[config.mk]
export PLATFORM = ihp-sg13g2
export DESIGN_NAME = spi_peripheral
export DESIGN_NICKNAME = d
export VERILOG_FILES = /design/src/rtl/spi_peripheral.sv
export SDC_FILE = /design/constraint.sdc
export NUM_CORES = 1
export LEC_CHECK = 0
export CELL_PAD_IN_SITES_DETAIL_PLACEMENT = 1
export CELL_PAD_IN_SITES_GLOBAL_PLACEMENT = 2
export CORE_ASPECT_RATIO = 0.7
export CORE_UTILIZATION = 46
export DETAILED_ROUTE_END_ITERATION = 10
export DONT_BUFFER_PORTS = 1
export MAX_ROUTING_LAYER = Metal4
export PLACE_DENSITY_LB_ADDON = 0.2
export SYNTH_ARGS = -nofsm -noshare
export SYNTH_HDL_FRONTEND = slang
export SYNTH_SLANG_ARGS = --single-unit
[constraint.sdc]
create_clock -name i_clk -period 2.6 [get_ports i_clk]
set_clock_uncertainty 0.15 [all_clocks]
set_input_delay 0.52 -clock i_clk [delete_from_list [all_inputs] [get_ports i_clk]]
set_output_delay 0.52 -clock i_clk [all_outputs]
set_load 0.02 [all_outputs]
[src/rtl/spi_peripheral.sv]
// spi_peripheral: SPI target endpoint for modes 0-3 with synchronized SCLK/CS_n/COPI and a one-entry tx holding register.
// Optional macro SPI_PERIPHERAL_CIPO_TRISTATE_EN releases o_cipo (1'bz) while deselected or idle.
module spi_peripheral #(
    parameter int SYNC_STAGES = 2
) (
    input  logic       i_clk,
    input  logic       i_rst,
    input  logic [2:0] i_config,
    input  logic [7:0] i_tx,
    input  logic       i_tx_valid,
    output logic       o_tx_ready,
    output logic [7:0] o_rx,
    output logic       o_rx_valid,
    output logic       o_underrun,
    output logic       o_busy,
    input  logic       i_sclk,
    input  logic       i_cs_n,
    input  logic       i_copi,
    output logic       o_cipo
);
    typedef enum logic [1:0] {IDLE, LOAD, SHIFT} state_t;
    state_t state_q, state_d;
    logic [SYNC_STAGES-1:0] sclk_q, cs_q, copi_q;
    logic sclk_prev, cs_prev, full_q, rx_valid_q, underrun_q, cipo_q;
    logic [1:0] mode_q;
    logic [7:0] hold_q, tx_sh, rx_sh, rx_q, rx_next;
    logic [2:0] cnt_q;
    logic sclk_s, cs_s, copi_s, lead_e, trail_e, sample_e, shift_e, last, load, abort, deselect;

    assign sclk_s   = sclk_q[SYNC_STAGES-1];
    assign cs_s     = cs_q[SYNC_STAGES-1];
    assign copi_s   = copi_q[SYNC_STAGES-1];
    assign lead_e   = (sclk_s != sclk_prev) && (sclk_prev == mode_q[1]);
    assign trail_e  = (sclk_s != sclk_prev) && (sclk_s == mode_q[1]);
    assign sample_e = (state_q == SHIFT) && (mode_q[0] ? trail_e : lead_e);
    // CPHA=0: the trailing edge right after a completed byte is skipped; LOAD already presented the new MSB
    assign shift_e  = (state_q == SHIFT) && (mode_q[0] ? lead_e : trail_e) && (mode_q[0] || cnt_q != 3'd0);
    assign last     = sample_e && (cnt_q == 3'd7);
    assign load     = (state_q == LOAD) && !cs_s;
    assign abort    = (state_q != IDLE) && cs_s;
    assign rx_next  = {rx_sh[6:0], copi_s};
    assign deselect = cs_s || (state_q == IDLE);

    always_comb begin
        state_d = (state_q == IDLE) ? ((cs_prev && !cs_s) ? LOAD : IDLE) :
                  cs_s              ? IDLE :
                  (state_q == LOAD) ? SHIFT :
                  last              ? LOAD : state_q;
    end

    always_ff @(posedge i_clk) begin
        if (i_rst) begin
            sclk_q     <= '0;
            cs_q       <= '1;
            copi_q     <= '0;
            sclk_prev  <= 1'b0;
            cs_prev    <= 1'b1;
            state_q    <= IDLE;
            mode_q     <= 2'b00;
            hold_q     <= 8'h00;
            full_q     <= 1'b0;
            tx_sh      <= 8'h00;
            rx_sh      <= 8'h00;
            rx_q       <= 8'h00;
            cnt_q      <= 3'd0;
            rx_valid_q <= 1'b0;
            underrun_q <= 1'b0;
            cipo_q     <= 1'b0;
        end else begin
            sclk_q     <= {sclk_q[SYNC_STAGES-2:0], i_sclk};
            cs_q       <= {cs_q[SYNC_STAGES-2:0], i_cs_n};
            copi_q     <= {copi_q[SYNC_STAGES-2:0], i_copi};
            sclk_prev  <= sclk_s;
            cs_prev    <= cs_s;
            state_q    <= state_d;
            rx_valid_q <= 1'b0;
            underrun_q <= 1'b0;
            if (state_q == IDLE && i_config[0]) mode_q <= i_config[2:1];
            if (i_tx_valid && !full_q) begin
                hold_q <= i_tx;
                full_q <= 1'b1;
            end
            if (sample_e) begin
                rx_sh <= rx_next;
                cnt_q <= cnt_q + 3'd1;
            end
            if (last) begin
                rx_q       <= rx_next;
                rx_valid_q <= 1'b1;
            end
            if (shift_e) begin
                tx_sh  <= {tx_sh[6:0], 1'b0};
                cipo_q <= mode_q[0] ? tx_sh[7] : tx_sh[6];
            end
            if (load) begin
                tx_sh      <= full_q ? hold_q : 8'h00;
                underrun_q <= !full_q;
                cnt_q      <= 3'd0;
                if (full_q) full_q <= 1'b0;
                if (!mode_q[0]) cipo_q <= full_q && hold_q[7];
            end
            if (abort) begin
                tx_sh  <= 8'h00;
                rx_sh  <= 8'h00;
                cnt_q  <= 3'd0;
                cipo_q <= 1'b0;
            end
        end
    end

    assign o_tx_ready = !full_q;
    assign o_rx       = rx_q;
    assign o_rx_valid = rx_valid_q;
    assign o_underrun = underrun_q;
    assign o_busy     = state_q != IDLE;
`ifdef SPI_PERIPHERAL_CIPO_TRISTATE_EN
    assign o_cipo = deselect ? 1'bz : cipo_q;
`else
    assign o_cipo = deselect ? 1'b0 : cipo_q;
`endif
endmodule

---- Yosys cells after proc, flatten, opt, wreduce, memory -nomap -nowiden ----
Index checks and enable logic that the tools add are counted.
word-level totals
  bits in registers ....................... 50
  bits of input ports ..................... 17
  output and inout bits ................... 13
  word-level logic and storage cells ...... 67
cells by class
  $add $sub $neg .......................... 1
  equality and inequality tests ........... 6
  multiplexer cells ....................... 19
  bitwise operators ....................... 1
  reductions and logical operators ........ 24
operators with widths
  kind                                                 number
  two-way mux 8 bit                                    3
  logical AND 1 bit                                    12
  two-way mux 1 bit                                    12
  two-way mux 2 bit                                    4
  nonzero test 2 bit                                   2
  nonzero test 4 bit                                   1
  OR reduction 2 bit                                   2
  adder 3 x 1 -> 3 bit, second input constant          1
  equality test 3 bit, second input constant           1
  nonzero test 3 bit                                   1
  OR reduction 3 bit                                   1
  equality test 1 bit                                  2
  equality test 2 x 1 -> 1 bit, second input constant  1
  equality test 2 bit, second input constant           1
  logical NOT 1 bit                                    2
  logical NOT 2 bit                                    1
  logical OR 1 bit                                     2
  != test 1 bit                                        1
  inverter 1 bit                                       1

---- Logic depth before layout (Yosys ltp) ----
Gate-level depths: netlist of the first run.
  word-level depth ........................ 9
  mapped depth ............................ 7
  depth with buffers taken out ............ 6

---- Worst setup path after synthesis of the first run ----
Ideal clock, no wire load.
  path kind ............................... input to register
  from .................................... in i_rst
  to ...................................... reg cipo_q
  setup time .............................. 0.122 ns
  arrival time ............................ 0.967 ns
  required time ........................... 2.328 ns
  slack ................................... 1.362 ns
  stages .................................. 5
  buffers on the path ..................... 1
  path through ............................ a21o_1 > buf_2 > a21oi_1 > nand4_1 > nand3_1
between the ends
  cells in the longest elaborated chain, start to end .. 1
RTL lines
  what                          RTL line  text
  start, declared               7         input logic i_rst,
  OR reduction 2 bit (no line)  --
  end signal, assigned          93        cipo_q <= mode_q[0] ? tx_sh[7] : tx_sh[6];
  end signal, assigned          100       if (!mode_q[0]) cipo_q <= full_q && hold_q[7];
  end, declared                 24        logic sclk_prev, cs_prev, full_q, rx_valid_q, underrun_q, cipo_q;
No other way between the ends.
A chain may end at the register's enable or synchronous reset.

---- Worst setup path in the final report of the first run ----
  from .................................... reg state_q[1]
  to ...................................... out o_cipo
between the ends
  cells in the longest elaborated chain, start to end .. 3
RTL lines
  what                    RTL line  text
  start, declared         22        state_t state_q, state_d;
  start signal, assigned  75        state_q <= state_d;
  logical NOT 2 bit       42        assign deselect = cs_s || (state_q == IDLE);
  logical OR 1 bit        42
  two-way mux 1 bit       119       assign o_cipo = deselect ? 1'b0 : cipo_q;
  end, declared           19        output logic o_cipo
No other way between the ends.

==> flow_summary.ini, run 1 <==
[timing]
period_minus_slack_ns = 1.53
fmax_mhz = 653
relSlewSlack_pct = 87.0
rsz0062_at_grt = false
setup_viol = 0
worst_pin_slew_ns = 0.326
slew_viol_final = 0
hold_viol = 0
finalSetupTns_ns = 0
drv_fanout = 0
fin_ws_ns = 1.07
final.period_utilization_pct = 58.9

[worst_hold_path]
hold_path.class = register to register
hold_depth = 1

[route]
drt-initial-drc-count = 62
post_drt_wl_per_cell_um = 22.7
avgViaCountPerCell = 5.35
wl_um = 6560
dr_total_vias = 1546
dr.pass1.iters = 4
postRouteAntennaNets = 0
drc = 0

[die]
core_area_sq_um = 8640
die_x_um = 150
nWellTaps = 0
die-area_sq_um = 17300
ios = 30
die_h_um = 115
rows = 20
start_util_pct = 49.2

[cells_and_area]
antenna_cells = 0
drive_above_1_share_pct = 10.7
final_nets = 302
stdcell_count = 289
area_growth_pct = 10.2

[synthesis]
ys_ff_latch = 50
synth_mux_area_share_pct = 4.82
synth_comb_area_leader = simple AND/OR/NAND/NOR gates
synthesis.instances = 226
ys_top_cells_by_count = dfrbpq_1 (50), nand2_1 (36), a21oi_1 (22), nand3_1 (12), nor2b_1 (11)
yosysSeqAreaShare_pct = 57.6
synthTopCellsByArea = dfrbpq_1 (58%), nand2_1 (6.1%), a21oi_1 (4.7%)
synth.cell_area_sq_um = 4250
synth_flop_cell = dfrbpq_1
synth-xor-area-share_pct = 1.37
yosysMostFrequentCell = dfrbpq_1
yosysUniqueCellTypes = 29
yosys.area_share.simple_pct = 21.9
synth_top_area_share_pct = 57.6
yosys_warnings = 1
synth_compound_area_share_pct = 9.86
avgSynthCellArea_sq_um = 18.8
synth_top_area_cell = dfrbpq_1

[clock_network]
htree_levels = 3
ctsHoldBuffers = 0
numClockSinks = 50
clk_pin_slew_ns = 0.05
post-cts-setup-buffers = 0
cts_tree = built
cts_buffers = 9
root_buffer = buf_4
clk-insertion-delay-late_ns = 0.24
clock_tree.buffer_depth = 2
cts_resized = 0

[grt]
grt_max_degree = 32
overflow = 0
grt_pass1_vias = 1743
grt_antenna_before_repair = 0
grt_usage_pct = 7.64
grt_pass1_wl_um = 10600

[place]
io_buffers = 0
dp_hpwl_um = 5010
dpl_worst_slack_ns = 1.12
placed_cells = 274
place_congestion = 0.581

[power]
power_leakage_nw = 239
power.switching_w = 0.000206
intPower_w = 0.00120
power_frac_comb_pct = 2.9
power.share.clock_pct = 21.8
swShare_pct = 14.7
power_density_nw_per_um2 = 300
seqPwrFrac_pct = 75.3
max-vdd-ir-drop_v = 0.00321
totalPowerFinal_w = 0.00140

[run]
max_cap_violations = 0

[setup_path]
reg2regPathDepth = 6
start_kind = register
path_max_fanout = 7
crit_path_end_kind = output pin
crit_required_ns = 1.93
crit_type = register to output pin
worstPathArrival_ns = 0.86

[outcome]
status = finished, final reports clean
## registers in the layout, summed over array words and instances (netlist names)
signal / flops
cipo_q: 1
cnt_q: 3
copi_q: 2
cs_prev: 1
cs_q: 2
full_q: 1
hold_q: 8
mode_q: 2
o_rx: 8
o_rx_valid: 1
o_underrun: 1
rx_sh: 7
sclk_prev: 1
sclk_q: 2
state_q: 2
tx_sh: 8
## worst paths after layout
check	startpoint	end	slack, ns
min	copi_q[0]	copi_q[1]	0.11
max	state_q[1]	o_cipo	1.07
min reg2reg	copi_q[0]	copi_q[1]	0.11
max reg2reg	mode_q[0]	o_rx[0]	1.10
## worst max-delay path, stage by stage, from the launching register on
cell and delay [ns]:
dfrbpq_1 0.24, nor2_2 0.11, nor3_1 0.28
## stage by stage
step	instance area (sq um)	hold WS, ns	utilization [%]
5_1_grt	4680	0.131	54.2
4_1_cts	4680	0.111	54.2
6_report	4680	0.110	54.2
3_3_place_gp	4520	0.0967	52.3
3_5_place_dp	4520	0.101	52.3
2_1_floorplan	4610	0.0964	-
## cells by family (layout without fill, tap and decap cells)
family	Yosys count	after routing
compound gates	38	38
other cells	1	50
buf+inv	15	29
mux	11	11
xor+xnor	4	4
flops	50	50
simple gates	107	107
## layer usage
| metal | GRT usage (%) | wire (um) | vias to the layer above | share of wire (%) |
|---|---|---|---|---|
| Metal1 | - | - | 868 | - |
| Metal2 | 11.6 | 3070 | 673 | 47 |
| Metal3 | 10.6 | 3460 | 5 | 53 |
| Metal4 | 0 | 21 | 0 | 0.32 |
| Metal5 | - | 0 | - | 0 |
## layout make-up
| class | instances | area (sq um) |
|---|---|---|
| fill | 557 | 3950 |
| sequential | 50 | 2450 |
| multi-input combinational | 160 | 1610 |
| tie | 50 | 363 |
| clock buffer | 9 | 131 |
| timing repair buffer | 9 | 65.3 |
| clock inverter | 6 | 32.7 |
| inverter | 5 | 27.2 |
## placed cells by master, fill, tap and decap left out, types with 4 or more instances in the layout
master,Yosys,layout
nor2b_1,11,11
dfrbpq_1,50,50
nor2_1,5,5
inv_1,5,11
nand3_1,12,12
tiehi,1,50
a21oi_1,22,22
mux2_1,8,8
nand2_2,8,8
a21oi_2,9,9
nand2b_1,10,10
and2_1,10,10
nand2_1,36,36
buf_1,3,9
nor3_1,4,4
buf_4,3,9
a21o_1,7,7
xor2_1,4,4
## power by group through the flow
stage | sequential, W | combinational [W] | clock (W)
global placement | 0.00107 | 0.0000391 | 0
detailed placement | 0.00107 | 0.0000400 | 0
global route | 0.00106 | 0.0000480 | 0.000346
floorplan | 0.00107 | 0.0000378 | 0
CTS | 0.00106 | 0.0000404 | 0.000317
finish | 0.00106 | 0.0000412 | 0.000305
(Power assumes the default switching activity.)
==> run 2, diff against run 1 <==
--- a/config.mk
+++ b/config.mk
@@ -5,10 +5,11 @@
 export SDC_FILE = /design/constraint.sdc
 export NUM_CORES = 1
 export LEC_CHECK = 0
+export ABC_AREA = 1
 export CELL_PAD_IN_SITES_DETAIL_PLACEMENT = 1
 export CELL_PAD_IN_SITES_GLOBAL_PLACEMENT = 2
 export CORE_ASPECT_RATIO = 0.7
-export CORE_UTILIZATION = 46
+export CORE_UTILIZATION = 36
 export DETAILED_ROUTE_END_ITERATION = 10
 export DONT_BUFFER_PORTS = 1
 export MAX_ROUTING_LAYER = Metal4
==> constraint.sdc (replaced) <==
create_clock -name i_clk -period 1.4 [get_ports i_clk]
set_clock_uncertainty 0.15 [all_clocks]
set_input_delay 0.28 -clock i_clk [delete_from_list [all_inputs] [get_ports i_clk]]
set_output_delay 0.28 -clock i_clk [all_outputs]
set_load 0.02 [all_outputs]
==> run 2 against run 1 <==
- critical path depth is the same
- die area is 16% higher
- global-route usage decreased by 0.50 points
- worst hold slack got worse by 0.068 ns
- power rose by 89%
==> flow_summary.ini, run 2 <==
[grt]
grt_usage_pct = 7.15
grt_antenna_before_repair = 0
grt_max_degree = 15
grt_pass1_vias = 1984
grt_pass1_wl_um = 11600
overflow = 0

[cells_and_area]
area_growth_pct = 20.7
final_nets = 354
layout_common_cells = tiehi (50), dfrbpq_1 (49), nor2_1 (36)
stdcell_count = 341
fin_area_sq_um = 4910
layout_commonest_cell = tiehi
antenna_cells = 0
drive_above_1_share_pct = 8.21

[synthesis]
yosysUniqueCellTypes = 21
ys_ff_latch = 50
synth_flop_cell = dfrbpq_1
synth_top_area_share_pct = 60.2
yosysSeqAreaShare_pct = 60.2
yosys_warnings = 1
synth.cell_area_sq_um = 4070
ys_top_cells_by_count = dfrbpq_1 (50), nor2_1 (36), nand2_1 (33), inv_1 (27), a21oi_1 (22)
synthesis.instances = 250
avgSynthCellArea_sq_um = 16.3
yosysMostFrequentCell = dfrbpq_1
synth_top_area_cell = dfrbpq_1
synthTopCellsByArea = dfrbpq_1 (60%), nor2_1 (6.4%), nand2_1 (5.9%)

[setup_path]
crit_required_ns = 0.97
crit_type = register to output pin
worstPathArrival_ns = 0.86
start_kind = register
path_max_fanout = 4
crit_path_end_kind = output pin

[die]
ios = 30
core_area_sq_um = 11000
die_h_um = 124
start_util_pct = 37.0
die-area_sq_um = 20100
die_x_um = 162
nWellTaps = 0
rows = 23

[clock_network]
clk-insertion-delay-late_ns = 0.24
cts_buffers = 9
numClockSinks = 50
root_buffer = buf_4
clock_tree.buffer_depth = 2
post-cts-setup-buffers = 0
clk_pin_slew_ns = 0.05
cts_tree = built
htree_levels = 3

[timing]
hold_viol = 0
setup_viol = 0
period_minus_slack_ns = 1.29
worst_pin_slew_ns = 0.249
drv_fanout = 0
final.period_utilization_pct = 92.0
whs_ns = 0.0419
slew_viol_final = 0
fmax_mhz = 777
relSlewSlack_pct = 90.1

[route]
dr.pass1.iters = 4
wl_metal4_um = 23
postRouteAntennaNets = 0
avgViaCountPerCell = 5.16
dr_total_vias = 1761
drt-initial-drc-count = 34
wirelength_metal2_um = 3460
post_drt_wl_per_cell_um = 20.6
metal3_length_um = 3540
wl_um = 7020
drc = 0

[power]
swShare_pct = 15.2
seqPwrFrac_pct = 74.3
power.share.clock_pct = 21.5
totalPowerFinal_w = 0.00265
power_density_nw_per_um2 = 540
power_frac_comb_pct = 4.2
intPower_w = 0.00225
max-vdd-ir-drop_v = 0.00652
power.switching_w = 0.000403
power_leakage_nw = 365

[place]
place_area_sq_um = 4520
io_buffers = 0
dp_hpwl_um = 5290
place_congestion = 0.583
placed_cells = 312

[outcome]
status = finished, final reports clean

[worst_hold_path]
hold_path.class = input port to register

[run]
max_cap_violations = 0
run 2: kinds of logic (layout without fill, tap and decap cells):
group	count (synthesis)	count (layout)	share of synthesized area [%]
buf+inv	39	81	6.02
simple gates	109	109	21.6
xor+xnor	1	1	0.357
compound gates	49	49	11.2
other cells	1	50	0.178
mux	1	1	0.446
flops	50	50	60.2
run 2: worst paths after layout:
path | slack, ns | from | cells after the start | endpoint
worst max register to register | 0.15 | state_q[0] | 6 | tx_sh[1]
worst min register to register | 0.11 | sclk_q[0] | 1 | sclk_q[1]
worst max-delay path | 0.11 | state_q[0] | 2 | o_busy
worst min-delay path | 0.04 | i_tx_valid | 2 | full_q
run 2: critical path: stages (launching register included):
cell and delay [ns]:
dfrbpq_1 0.22, nor2_1 0.23, inv_1 0.17
run 2: through the flow:
step | util (%) | setup slack, ns | TNS, ns
2_1_floorplan | - | 0.260 | 0
3_3_place_gp | 41.0 | 0.114 | 0
3_5_place_dp | 41.0 | 0.108 | 0
4_1_cts | 44.3 | 0.0226 | 0
5_1_grt | 44.6 | -0.00647 | -0.00647
6_report | 44.6 | 0.112 | 0
run 2: repair_timing:
action | 4_1_cts | 5_1_grt
setup endpoints to repair | 0 | 16
hold buffers | 12 | 0
hold endpoints to repair | 23 | 0
resized for setup | 0 | 7
run 2: metal layers:
| layer | part of all wire [%] | GRT usage [%] | vias up |
|---|---|---|---|
| Metal1 | - | - | 976 |
| Metal2 | 49 | 10.8 | 775 |
| Metal3 | 50 | 9.82 | 10 |
| Metal4 | 0.33 | 0 | 0 |
| Metal5 | 0 | - | - |
run 2: final cells by class:
cell class,count,area (sq um)
flip-flops and latches,50,2450
clock inverters,6,32.7
tie cells,50,363
multi-input cells,160,1380
repair buffers,34,365
clock buffers,9,131
inverters,32,191
fillers,795,6100
run 2: power groups by stage:
stage | combinational (W) | sequential [W] | clock (W)
global placement | 0.0000833 | 0.00200 | 0
global route | 0.000129 | 0.00197 | 0.000647
floorplan | 0.0000671 | 0.00199 | 0
finish | 0.000112 | 0.00197 | 0.000570
CTS | 0.000110 | 0.00197 | 0.000595
detailed placement | 0.0000845 | 0.00200 | 0
==> run 3, diff against run 2 <==
--- a/config.mk
+++ b/config.mk
@@ -13,7 +13,7 @@
 export DETAILED_ROUTE_END_ITERATION = 10
 export DONT_BUFFER_PORTS = 1
 export MAX_ROUTING_LAYER = Metal4
-export PLACE_DENSITY_LB_ADDON = 0.2
+export PLACE_DENSITY = 0.82
 export SYNTH_ARGS = -nofsm -noshare
 export SYNTH_HDL_FRONTEND = slang
 export SYNTH_SLANG_ARGS = --single-unit
==> run 3 against run 2 <==
- worst hold slack got worse by 0.016 ns
- core utilization decreased by 0.13 points
- via count increased by 0.80%
- largest power group unchanged
==> flow_summary.ini, run 3 (synthesized netlist as in run 2, its figures left out) <==
[outcome]
status = finished, final reports clean

[clock_network]
cts_buffers = 9
numClockSinks = 50
clk_pin_slew_ns = 0.05
clock_tree.buffer_depth = 2
root_buffer = buf_4
htree_levels = 3
clk-insertion-delay-late_ns = 0.24
cts_tree = built

[route]
post_drt_wl_per_cell_um = 21.7
avgViaCountPerCell = 5.21
postRouteAntennaNets = 0
dr.pass1.iters = 4
drc = 0
drt-initial-drc-count = 76
wl_um = 7400
dr_total_vias = 1775

[place]
place_congestion = 0.597
io_buffers = 0
dp_hpwl_um = 5470
place_area_sq_um = 4520

[grt]
grt_pass1_wl_um = 12000
overflow = 0
grt_usage_pct = 7.38
grt_pass1_vias = 1947
grt_max_degree = 15
grt_antenna_before_repair = 0

[power]
max-vdd-ir-drop_v = 0.00618
power_leakage_nw = 367
power_density_nw_per_um2 = 544

[timing]
worst_pin_slew_ns = 0.172
hold_viol = 0
setup_viol = 0
rsz0062_at_grt = true
drv_fanout = 0
relSlewSlack_pct = 93.1
period_minus_slack_ns = 1.31
slew_viol_final = 0
fmax_mhz = 762
final.period_utilization_pct = 93.8

[die]
die_h_um = 124
start_util_pct = 37.0
rows = 23
die-area_sq_um = 20100
ios = 30
core_area_sq_um = 11000
nWellTaps = 0
die_x_um = 162

[cells_and_area]
layout_common_cells = tiehi (50), dfrbpq_1 (49), nor2_1 (36)
layout_commonest_cell = tiehi
n_fill_cell = 784
drive_above_1_share_pct = 7.04
final_nets = 354
fin_area_sq_um = 4900
area_growth_pct = 20.3
antenna_cells = 0
final_util_pct = 44.5

[setup_path]
worstPathArrival_ns = 1.29
crit_required_ns = 1.38
crit_type = register to register
path_max_fanout = 7
start_kind = register
crit_path_end_kind = register

[worst_hold_path]
hold_path.class = input port to register

[run]
max_cap_violations = 0
==> run 3: cell count changes in the layout (fill, tap and decap cells not counted) <==
cell     before  now
buf_1        17   19
buf_2         5    3
nand2_1      32   33
nand2_2       2    1
nor3_1       10   11
nor3_2        2    1
==> run 3: layer usage <==
layer / global-route usage, % / vias to the layer above / wire [um]
Metal5: - / - / 0
Metal4: 0 / 0 / 54
Metal3: 9.59 / 10 / 3560
Metal2: 11.9 / 781 / 3780
Metal1: - / 984 / -
==> run 3: power breakdown <==
group | switching, W | total, W | internal, W
sequential | 0.0000157 | 0.00197 | 0.00195
clock | 0.000332 | 0.000583 | 0.000250
combinational | 0.0000676 | 0.000112 | 0.0000439
==> run 3: area by class of cell <==
cell class	count	area [sq um]	share of cell area [%]
tie	50	363	7.41
multi-input combinational	160	1370	28.0
timing repair buffer	34	361	7.37
clock inverter	6	32.7	0.667
sequential	50	2450	50.0
inverter	32	191	3.89
clock buffer	9	131	2.67
==> run 3: worst paths after layout <==
kind                            startpoint   endpoint  slack [ns]  cells past startpoint
worst max-delay path             sclk_q[1]   tx_sh[2]        0.09                     10
worst min-delay path            i_tx_valid     full_q        0.03                      2
worst max register to register   sclk_q[1]   tx_sh[2]        0.09                     10
worst min register to register   copi_q[0]  copi_q[1]        0.11                      1
==> run 3: worst max-delay path, stage by stage, from the launching register on <==
cell	delay, ns
dfrbpq_1	0.23
nand3_1	0.15
nand2_1	0.08
o21ai_1	0.05
nand2_1	0.05
nand2_1	0.12
nand2_1	0.07
buf_1	0.15
nand2_1	0.08
nand2_1	0.04
nor2_1	0.03
==> run 3: per-stage QoR <==
step           hold slack, ns  TNS (ns)  cells  total power [W]  setup slack [ns]
2_1_floorplan          0.0964         0    299          0.00206             0.260
3_3_place_gp           0.0988         0    312          0.00208             0.111
3_5_place_dp           0.0968         0    312          0.00208            0.0740
4_1_cts                0.0133         0    339          0.00268            0.0513
5_1_grt                0.0112    -0.104    341          0.00276           -0.0248
6_report               0.0257         0    341          0.00266            0.0872
==> run 3: repair_timing <==
item	4_1_cts	5_1_grt
hold buffers	12	0
endpoints found under the hold margin	23	0
gates resized for setup	0	4
endpoints found under the setup margin	0	18
setup buffers	0	0
